[src/rtl/neuron_mac_seq.sv]
// neuron_mac_seq
//   Sequential multiply-accumulate engine for one neuron. On START it walks
//   BRAM addresses 0..N_WEIGHTS-1, accumulating W*X in signed fixed point.
//   It then adds the bias, rescales by FRAC_BITS with floor rounding,
//   saturates to DATA_W bits, optionally applies ReLU, and pulses DONE.
//
// Ports
//   CLK     : single clock, rising-edge state updates
//   RST     : asynchronous active-high reset
//   START   : job request, sampled only while idle
//   BIAS    : neuron bias, sampled in the output cycle
//   W_DO    : weight BRAM read data (BRAM reads on the falling edge)
//   X_DO    : input-activation BRAM read data (same address as weights)
//   ADDR    : registered shared read address
//   EN      : BRAM read enable, high while accumulating
//   BUSY    : high whenever a job is in progress
//   DONE    : one-cycle pulse, RESULT valid
//   RESULT  : saturated/activated output, held until the next DONE
module neuron_mac_seq #(
  parameter int N_WEIGHTS = 28,
  parameter int ADDR_W    = 5,
  parameter int DATA_W    = 16,
  parameter int FRAC_BITS = 8,
  parameter int ACC_W     = 40,
  parameter int RELU_EN   = 1
) (
  input  logic              CLK,
  input  logic              RST,
  input  logic              START,
  input  logic [DATA_W-1:0] BIAS,
  input  logic [DATA_W-1:0] W_DO,
  input  logic [DATA_W-1:0] X_DO,
  output logic [ADDR_W-1:0] ADDR,
  output logic              EN,
  output logic              BUSY,
  output logic              DONE,
  output logic [DATA_W-1:0] RESULT
);

  typedef enum logic [1:0] {
    S_IDLE,
    S_RUN,
    S_OUT
  } state_t;

  localparam logic [ADDR_W-1:0] LAST_ADDR = ADDR_W'(N_WEIGHTS - 1);

  // Saturation bounds expressed at accumulator width.
  localparam logic signed [ACC_W-1:0] SAT_MAX =
    {{(ACC_W-DATA_W+1){1'b0}}, {(DATA_W-1){1'b1}}};
  localparam logic signed [ACC_W-1:0] SAT_MIN =
    {{(ACC_W-DATA_W+1){1'b1}}, {(DATA_W-1){1'b0}}};

  localparam logic [DATA_W-1:0] OUT_MAX = {1'b0, {(DATA_W-1){1'b1}}};
  localparam logic [DATA_W-1:0] OUT_MIN = {1'b1, {(DATA_W-1){1'b0}}};

  state_t                    state;
  logic signed [ACC_W-1:0]   acc;

  logic signed [2*DATA_W-1:0] w_ext;
  logic signed [2*DATA_W-1:0] x_ext;
  logic signed [2*DATA_W-1:0] prod;
  logic signed [ACC_W-1:0]    prod_ext;
  logic signed [ACC_W-1:0]    bias_sh;
  logic signed [ACC_W-1:0]    sum_b;
  logic signed [ACC_W-1:0]    scaled;
  logic [DATA_W-1:0]          sat_val;
  logic [DATA_W-1:0]          act_val;

  // Operands are sign-extended to full product width so the truncated
  // product equals the exact 2*DATA_W-bit signed product.
  assign w_ext    = {{DATA_W{W_DO[DATA_W-1]}}, W_DO};
  assign x_ext    = {{DATA_W{X_DO[DATA_W-1]}}, X_DO};
  assign prod     = w_ext * x_ext;
  assign prod_ext = {{(ACC_W-2*DATA_W){prod[2*DATA_W-1]}}, prod};

  assign bias_sh  = {{(ACC_W-DATA_W-FRAC_BITS){BIAS[DATA_W-1]}}, BIAS,
                     {FRAC_BITS{1'b0}}};
  assign sum_b    = acc + bias_sh;
  assign scaled   = sum_b >>> FRAC_BITS;

  always_comb begin
    sat_val = scaled[DATA_W-1:0];
    if (scaled > SAT_MAX) begin
      sat_val = OUT_MAX;
    end else if (scaled < SAT_MIN) begin
      sat_val = OUT_MIN;
    end
    act_val = sat_val;
    if ((RELU_EN != 0) && sat_val[DATA_W-1]) begin
      act_val = '0;
    end
  end

  assign EN   = (state == S_RUN);
  assign BUSY = (state != S_IDLE);

  always_ff @(posedge CLK or posedge RST) begin
    if (RST) begin
      state  <= S_IDLE;
      ADDR   <= '0;
      acc    <= '0;
      RESULT <= '0;
      DONE   <= 1'b0;
    end else begin
      DONE <= 1'b0;
      case (state)
        S_IDLE: begin
          if (START) begin
            ADDR  <= '0;
            acc   <= '0;
            state <= S_RUN;
          end
        end
        S_RUN: begin
          // Read data for the address issued last cycle is valid here.
          acc <= acc + prod_ext;
          if (ADDR == LAST_ADDR) begin
            state <= S_OUT;
          end else begin
            ADDR <= ADDR + 1'b1;
          end
        end
        S_OUT: begin
          RESULT <= act_val;
          DONE   <= 1'b1;
          state  <= S_IDLE;
        end
        default: state <= S_IDLE;
      endcase
    end
  end

endmodule
[config.mk]
export PLATFORM = ihp-sg13g2
export DESIGN_NAME = neuron_mac_seq
export DESIGN_NICKNAME = d
export VERILOG_FILES = /design/src/rtl/neuron_mac_seq.sv
export SDC_FILE = /design/constraint.sdc
export NUM_CORES = 1
export LEC_CHECK = 0
export BUFFER_PORTS_ARGS = -buffer_cell sg13g2_buf_2
export CAP_MARGIN = 25
export CORE_ASPECT_RATIO = 1.5
export CORE_UTILIZATION = 50
export DETAILED_ROUTE_END_ITERATION = 16
export PLACE_DENSITY = 0.74
export SLEW_MARGIN = 20
export SYNTH_ARGS = -nofsm -noshare
export SYNTH_HDL_FRONTEND = slang
export SYNTH_SLANG_ARGS = --single-unit
export TNS_END_PERCENT = 50
[constraint.sdc]
create_clock -name CLK -period 7.55 [get_ports CLK]
set_input_delay 1.51 -clock CLK [delete_from_list [all_inputs] [get_ports CLK]]
set_output_delay 1.51 -clock CLK [all_outputs]
set_load 0.01 [all_outputs]
## Word level (Yosys, flattened, before mapping)

Index checks and enable logic that the tools add are counted.

- Word-level logic and storage cells: 35
- Flip-flop bits (word level): 64
- Output and inout bits: 24
- Input bits: 51

- Equality and inequality tests: 6
- Multipliers: 1
- Multiplexer cells: 12
- Add/subtract/negate cells: 3
- Magnitude comparators: 2
- Reduce and logical (&&, ||, !) cells: 6

Operator list:

| operator | number |
|---|---|
| 40-bit one-hot mux with 2 select lines | 1 |
| 40-bit by 24-bit adder with 40-bit output | 1 |
| 40-bit by 32-bit adder with 40-bit output | 1 |
| 40-bit 2-to-1 mux | 1 |
| 32-bit by 16-bit greater-than comparator with 1-bit output, second input constant | 1 |
| 32-bit by 16-bit < comparator with 1-bit output, second input constant | 1 |
| 16-bit by 16-bit multiplier with 32-bit output | 1 |
| 16-bit 2-to-1 mux | 2 |
| 15-bit 2-to-1 mux | 1 |
| 5-bit 2-to-1 mux | 2 |
| 5-bit one-hot mux with 2 select lines | 1 |
| 5-bit by 1-bit adder with 5-bit output, second input constant | 1 |
| 5-bit equality test, second input constant | 1 |
| 2-bit 2-to-1 mux | 2 |
| 2-bit != test, second input constant | 2 |
| 2-bit one-hot mux with 2 select lines | 1 |
| 2-bit AND reduction | 2 |
| 2-bit nonzero test | 2 |
| 3-bit AND reduction | 1 |
| 2-bit by 1-bit equality test with 1-bit output, second input constant | 1 |
| 2-bit equality test, second input constant | 1 |
| 2-bit zero test | 1 |
| 2-bit by 1-bit != test with 1-bit output, second input constant | 1 |
| 1-bit 2-to-1 mux | 1 |

## Depth between registers and ports, before layout

Gate-level depths: netlist (run 1).

- Depth after elaboration: 5
- Mapped depth: 37
- Depth with buffers taken out: 27

## Least setup slack after synthesis (run 1)

No wires, ideal clock.

- Kind: in2reg
- Start point: input X_DO[1]
- End point: register acc[39]
- Data arrival time: 5.107 ns
- Cell stages on the path: 32
- Slack: 2.315 ns
- Required time: 7.422 ns
- Library setup time: 0.128 ns
- Path buffers: 6
- Cell sequence: buf_8 xnor2_1 buf_4 mux2_1 buf_2 nand3_1 buf_2 and2_1 buf_2 xnor2_1 xor2_1 xnor2_1 nand3_1 and4_1 nor4_1 xor2_1 buf_1 a221oi_1 or4_1 a21o_1 a221oi_1 o21ai_1 a21o_2 a21oi_2 o21ai_1 nand2_2 a221oi_1 or2_2 a221oi_1 nor3_2 xnor2_1 o21ai_1

- Longest elaborated chain between the ends: 3

Ends and longest elaborated chain:

| item | line | text |
|---|---|---|
| start: declaration | 32 | `input logic [DATA_W-1:0] X_DO,` |
| 16-bit by 16-bit multiplier with 32-bit output | 74 | `assign prod = w_ext * x_ext;` |
| 40-bit by 32-bit adder with 40-bit output | 117 | `acc <= acc + prod_ext;` |
| 40-bit one-hot mux with 2 select lines | 107 | `case (state)` |
| end signal: assignment | 117 |  |
| end: declaration | 58 | `logic signed [ACC_W-1:0] acc;` |

Every way passes these cells.
A chain may end at the register's enable or synchronous reset.

## Worst setup path in the final report (run 1)

- Start point: input W_DO[5]
- End point: register acc[39]

- Longest elaborated chain between the ends: 3

Ends and longest elaborated chain:

| item | line | text |
|---|---|---|
| start: declaration | 31 | `input logic [DATA_W-1:0] W_DO,` |
| 16-bit by 16-bit multiplier with 32-bit output | 74 |  |
| 40-bit by 32-bit adder with 40-bit output | 117 |  |
| 40-bit one-hot mux with 2 select lines | 107 |  |

Every way passes these cells.

==> run metrics, run 1 <==
failing checks fanout limit; setup bufs post-CTS 0; fin area 0.0417 mm^2; worst r2r dst RESULT[2]$_DFFE_PP0P_; nets@finish 3,938; post-synthesis compound-gate area fraction 0.239; post-layout min period 6.23 ns; total CTS buffers 17; Seq cells post-synth 63; vias per cell 6.88; Inserted Diodes 0; post-synthesis xor/xnor area fraction 0.223; Fin Hold WS 0.311 ns; ranking of synthesized cells by area xnor2_1 (16%), o21ai_1 (9.2%), nand2_1 (9.2%); skew final 0.00841 ns; R2R Setup Slk 2.87 ns; WP data arrival 6.31 ns; CTS tree built; Post-CTS Resized 0; Final Max Tran Viols 0; Crit path largest cell delay 0.29 ns; Well Taps 0; Post-Route WL 96,200 um; area leader, netlist xnor2_1; CP endpoint kind flop; TritonCTS Sinks 63; Relative slew margins 0.763; PnR worst setup slack 1.32 ns; worst-skew pair later-pin latency 0.21 ns; Yosys cell types 41; starting DRC count in detailed routing 2,317; Critical Path RT 7.63 ns; vias in the first global route 23,200; fillers 5,612; Max Buffers Root-to-Sink 2; clock slew at reported path FFs 0.02 ns; H-tree levels 4; # rows 95; Die ar. 0.109 mm^2; clk root buf buf_16; Simple-Gate Fraction of Synth Area 0.321; gpl congestion 0.517; area post-placement 0.0410 mm^2; CTS Hold Bufs 0; status finished, violations left; Hold Path Class flop to flop; floorplan die width 276 um; total number of yosys warnings 1; global-route wire length before repair 150,000 um; average cell area after synthesis 10.8 um^2; starting density of the core 0.504; port bufs 73; share of cells above drive strength 1 0.0296; setup_tns 0 ns; core area 0.0864 mm^2; Reg2Reg Launch Point acc[10]$_DFFE_PP0P_; grt total ovfl 0; initial antenna violation count 0; worst slew pin tran 0.594 ns; crit path launch type input pin; Die H 396 um; main combinational cell family by area after synthesis simple AND/OR/NAND/NOR gates; Hold Crit Endpoint RESULT[12]$_DFFE_PP0P_; setup repair after global routing missed its margin no; hold path start RESULT[12]$_DFFE_PP0P_; sequential share of the synthesized area 0.0709; CP max-delay cell xnor2_1; Net Count, Synth 4,069; DRT antenna net count 0; Residual DRC 0; Peak Freq 161 MHz; Total GRT Usage 0.112; Final Hold Fails 0; MaxCap Viol Count 0; worst hold path depth 2; fraction of synthesized area in multiplexers 0.0117; Mapped Area 0.0435 mm^2; # setup viols final 0; wire length per cell 24.8 um; Worst R2R Path Depth 28; fin crit share 0.825; Final HPWL DP 81,900 um; critical path's most frequent cell a221oi_1; area delta synth->final -4.07%; top cell type's share of synthesized area 0.163; max-fanout violation count 1; detailed-route via count 26,800; I/O pins 75; pre-CTS setup slack 1.16 ns; Crit Path Category input pin to flop; Mapped Cells 4,018; largest net degree at the start of global routing 17; CP Max Fanout 8; Pre-antenna DRT Iters 7
==> placed cells by master (no fill, tap or decap), types with 69 or more instances in the layout <==
cell      netlist  final
a21o_1        111    111
a21oi_1       248    248
a221oi_1       85     85
a22oi_1       131    131
and2_1        107    107
buf_1         308    283
buf_2          87     75
inv_1         103    104
nand2_1       550    550
nand2b_1       91     91
nand3_1       111    111
nand4_1        81     81
nor2_1        298    298
nor3_1         92     92
o21ai_1       443    443
or2_1          69     69
xnor2_1       488    488
xor2_1        180    180
==> worst max-delay path, delay by kind of cell <==
kind / cells / cell delay (ns)
buffers and inverters: 4 / 0.65
XOR/XNOR: 5 / 1.07
AND/OR/NAND/NOR: 11 / 1.59
AO/OA/AOI/OAI: 11 / 1.49
==> worst max-delay path by stage <==
| stage | start | endpoint | depth (start not counted) |
|---|---|---|---|
| 2_1_floorplan | X_DO[1] | acc[39]$_DFFE_PP0P_ | 32 |
| 3_3_place_gp | W_DO[5] | acc[39]$_DFFE_PP0P_ | 31 |
| 3_5_place_dp | W_DO[5] | acc[39]$_DFFE_PP0P_ | 31 |
| 4_1_cts | W_DO[5] | acc[39]$_DFFE_PP0P_ | 31 |
| 5_1_grt | W_DO[5] | acc[39]$_DFFE_PP0P_ | 31 |
| 6_report | W_DO[5] | acc[39]$_DFFE_PP0P_ | 31 |
==> stage by stage <==
step / util / std cells
2_1_floorplan: - / 4018
6_report: 0.483 / 3886
5_1_grt: 0.483 / 3886
3_5_place_dp: 0.474 / 3868
4_1_cts: 0.483 / 3886
3_3_place_gp: 0.474 / 3868
==> logic make-up (layout without fill, tap and decap cells) <==
kind of cell	Yosys count	after routing
and+or+nand+nor	1624	1624
AOI/OAI and AO/OA	1022	1022
xor gates and xnor gates	668	668
buffers and inverters	612	480
DFF	63	63
muxes	28	28
other	1	1
==> state kept, by name, summed over array words and instances, names as in the netlist <==
register / cells
state: 2
acc: 40
RESULT: 15
DONE: 1
ADDR: 5
==> synth_stat cells, drive strengths merged <==
master,number
dfrbpq,63
nand3b,29
xnor2,488
tielo,1
inv,104
nor2,300
a21oi,251
or4,9
a21o,112
o21ai,443
xor2,180
and3,37
nand2b,92
nand4,81
a22oi,131
buf,508
a221oi,85
mux2,28
and4,21
or3,20
nor3,96
or2,70
nor2b,59
nand3,111
and2,107
nor4,36
nand2,556
==> metal layers <==
metal | routed length (um) | track usage | up-vias | share of wire
Metal3 | 31600 | 0.128 | 1327 | 0.33
Metal2 | 52600 | 0.323 | 12200 | 0.55
Metal1 | - | - | 13300 | -
Metal4 | 12000 | 0.0189 | 15 | 0.12
Metal5 | 20 | 0 | - | 0.00021
==> cell type report <==
| class | count | area, um^2 | area share |
|---|---|---|---|
| clock buffer | 17 | 771 | 0.0185 |
| multi-input combinational | 3342 | 34600 | 0.828 |
| tie | 1 | 7.26 | 0.000174 |
| inverter | 104 | 568 | 0.0136 |
| clock inverter | 1 | 5.44 | 0.000130 |
| timing repair buffer | 358 | 2730 | 0.0655 |
| sequential | 63 | 3090 | 0.0740 |
Power of run 1 is not shown: default switching activity piles up to over one toggle a cycle in this logic, so the estimate is an artifact.
==> run 2, diff against run 1 <==
ABC_AREA = 1   (was unset)
PLACE_DENSITY = 0.77   (was 0.74)
clock period = 5 ns   (was 7.55 ns; I/O delays follow)
==> run 2 against run 1 <==
  * The run still ends with fanout limit unresolved
  * Die area down 23%
  * Core utilization up 3.6 points
  * Worst setup slack worse by 1.0 ns
  * Critical path depth up 15
  * Clock skew up 0.0087 ns
  * Hold slack worse by 0.055 ns
  * First-iteration DRC count down 62%
  * Register-to-register slack worse by 1.8 ns
==> run metrics, run 2 <==
status finished, violations left; failing checks fanout limit; CTS Hold Bufs 0 (unchanged); Hold Crit Endpoint DONE$_DFF_PP0_; fin crit share 0.940; skew final 0.0171 ns (+0.00866 ns); DRT antenna net count 0 (unchanged); Reg2Reg Launch Point acc[9]$_DFFE_PP0P_; share of cells above drive strength 1 0.0818 (+0.0522); worst-skew pair later-pin latency 0.22 ns (about the same); Crit path largest cell delay 0.18 ns (-0.11 ns); wire length on Metal3 21,600 um (-32%); CTS tree built; global-route wire length before repair 94,700 um (-37%); Net Count, Synth 3,088 (-24%); port bufs 73 (unchanged); Mapped Area 0.0325 mm^2 (-25%); I/O pins 75 (unchanged); sequential share of the synthesized area 0.0951 (+0.0241); Die H 347 um (-12%); WL Metal4 2670 um (-78%); Final HPWL DP 50,700 um (-38%); max FFs per register 40 (unchanged); area leader, netlist xnor2_1; Die ar. 0.0844 mm^2 (-23%); nets@finish 3,194 (-19%); MaxCap Viol Count 0 (unchanged); Relative slew margins 0.836 (+0.0726); most common cell in the synthesized netlist nand2_1; worst slew pin tran 0.412 ns (-0.182 ns); most common cell after layout, fill and taps aside nand2_1; post-synthesis xor/xnor area fraction 0.308 (+0.0851); ranking of synthesized cells by area xnor2_1 (19%), nand2_1 (12%), xor2_1 (12%); Post-Route WL 58,200 um (-39%); synth cell count leaders nand2_1 (554), xnor2_1 (423), inv_1 (315); average cell area after synthesis 10.7 um^2 (-1.3%); post-synthesis compound-gate area fraction 0.134 (-0.105); critical path's most frequent cell nand2_2; worst r2r dst RESULT[6]$_DFFE_PP0P_; CP Max Fanout 8 (unchanged); initial antenna violation count 0 (unchanged); top cell type's share of synthesized area 0.189 (+0.0263); largest net degree at the start of global routing 17 (unchanged); CP max-delay cell xnor2_1; clock slew at reported path FFs 0.02 ns (about the same); TritonCTS Sinks 63 (unchanged); DRT Metal2 WL 34,000 um (-35%); fillers 4,097 (-27%); R2R Setup Slk 1.03 ns (-1.84 ns); Inserted Diodes 0 (unchanged); Mapped Cells 3,037 (-24%); core area 0.0643 mm^2 (-26%); most frequent cells in the layout nand2_1 (553), xnor2_1 (423), inv_1 (315); wire length per cell 18.5 um (-25%); Seq cells post-synth 63 (unchanged); H-tree levels 4 (unchanged); Yosys cell types 35 (-15%); Largest regs acc: 40 flops, RESULT: 15 flops, ADDR: 5 flops; grt total ovfl 0 (unchanged); Hold Path Class flop to flop; Pre-antenna DRT Iters 5 (-2); total CTS buffers 17 (unchanged); clk root buf buf_16; Buf+Inv Stages, Crit Path 4 (unchanged); starting density of the core 0.505 (+0.00135); pre-CTS setup slack 0.101 ns (-1.06 ns); gpl congestion 0.458 (-11%); # rows 82 (-14%); Well Taps 0 (unchanged); area delta synth->final 2.85%; Max Buffers Root-to-Sink 2 (unchanged); Simple-Gate Fraction of Synth Area 0.346 (+0.0254); max-fanout violation count 1 (unchanged); largest register by flop count acc; worst hold path depth 1 (-1); ys flop type dfrbpq_1; Final Max Tran Viols 0 (unchanged); Final Hold Fails 0 (unchanged); register area 0.00309 mm^2 (unchanged); crit path launch type input pin; hold path start state[0]$_DFFE_PP0P_; Peak Freq 213 MHz; vias in the first global route 16,300 (-30%); Worst R2R Path Depth 35 (+25%); WP data arrival 4.80 ns (-1.51 ns); PnR worst setup slack 0.300 ns (-1.02 ns); Total GRT Usage 0.0896 (-0.0224); main combinational cell family by area after synthesis simple AND/OR/NAND/NOR gates; total number of yosys warnings 1 (unchanged); area of the multi-input gates 0.0256 mm^2 (-26%); Final Util 0.520 (+0.0362); Crit Path Category input pin to flop; Top delay family on crit path simple AND/OR/NAND/NOR gates; detailed-route via count 17,300 (-35%); CP endpoint kind flop; vias per cell 5.52 (-20%); Critical Path RT 5.10 ns (-2.53 ns); # setup viols final 0 (unchanged); post-layout min period 4.70 ns; Residual DRC 0 (unchanged); starting DRC count in detailed routing 892 (-62%); fraction of synthesized area in multiplexers 0 (-0.0117); floorplan die width 243 um (-12%)
run 2: changes by cell type in the layout (fill, tap and decap cells not counted), moves of 76 or more:
cell      before  now
a221oi_1      85    2
o21ai_1      443  154
buf_1        283  122
xor2_1       180  266
nand2_2        6   86
inv_1        104  315
a22oi_1      131   14
nand4_1       81    5
run 2: cell type report:
class	count	share of cell area
inverters	319	0.0525
repair buffers	237	0.0644
multi-input cells	2504	0.767
flip-flops and latches	63	0.0924
clock buffers	17	0.0231
tie cells	1	0.000217
clock inverters	1	0.000163
run 2: worst max path at each step:
stage,endpoint,depth (start not counted),start,slack (ns)
CTS,acc[39]$_DFFE_PP0P_,54,W_DO[1],0.30
global placement,acc[38]$_DFFE_PP0P_,51,W_DO[4],0.15
global route,acc[39]$_DFFE_PP0P_,55,X_DO[5],-0.05
floorplan,acc[39]$_DFFE_PP0P_,40,X_DO[14],0.69
finish,acc[39]$_DFFE_PP0P_,46,X_DO[2],0.30
detailed placement,acc[39]$_DFFE_PP0P_,43,W_DO[1],0.10
run 2: kinds of logic after synthesis:
logic type / Yosys count
buffers and inverters: 469
AND/OR/NAND/NOR: 1373
XOR/XNOR: 689
AO/OA/AOI/OAI: 442
other: 1
flip-flops: 63
run 2: stage by stage:
step | setup TNS [ns] | hold WS, ns | cell area [um^2] | cells
2_1_floorplan | 0 | 0.241 | 32500 | 3037
5_1_grt | -0.0716 | 0.272 | 33400 | 3142
3_5_place_dp | 0 | 0.253 | 32300 | 3094
3_3_place_gp | 0 | 0.250 | 32300 | 3094
6_report | 0 | 0.256 | 33400 | 3142
4_1_cts | 0 | 0.258 | 33100 | 3112
run 2: repair_timing:
item	in CTS	in global routing
setup endpoints to repair	0	20
setup buffers	0	30
gates resized for setup	0	19
run 2: routing by layer:
metal   up-vias  global-route usage  share of wire
Metal5        -                   0        0.00027
Metal1     9613                   -              -
Metal2     7328               0.244           0.58
Metal4        2             0.00167          0.046
Metal3      389               0.124           0.37
Power of run 2 is left out for the same reason.
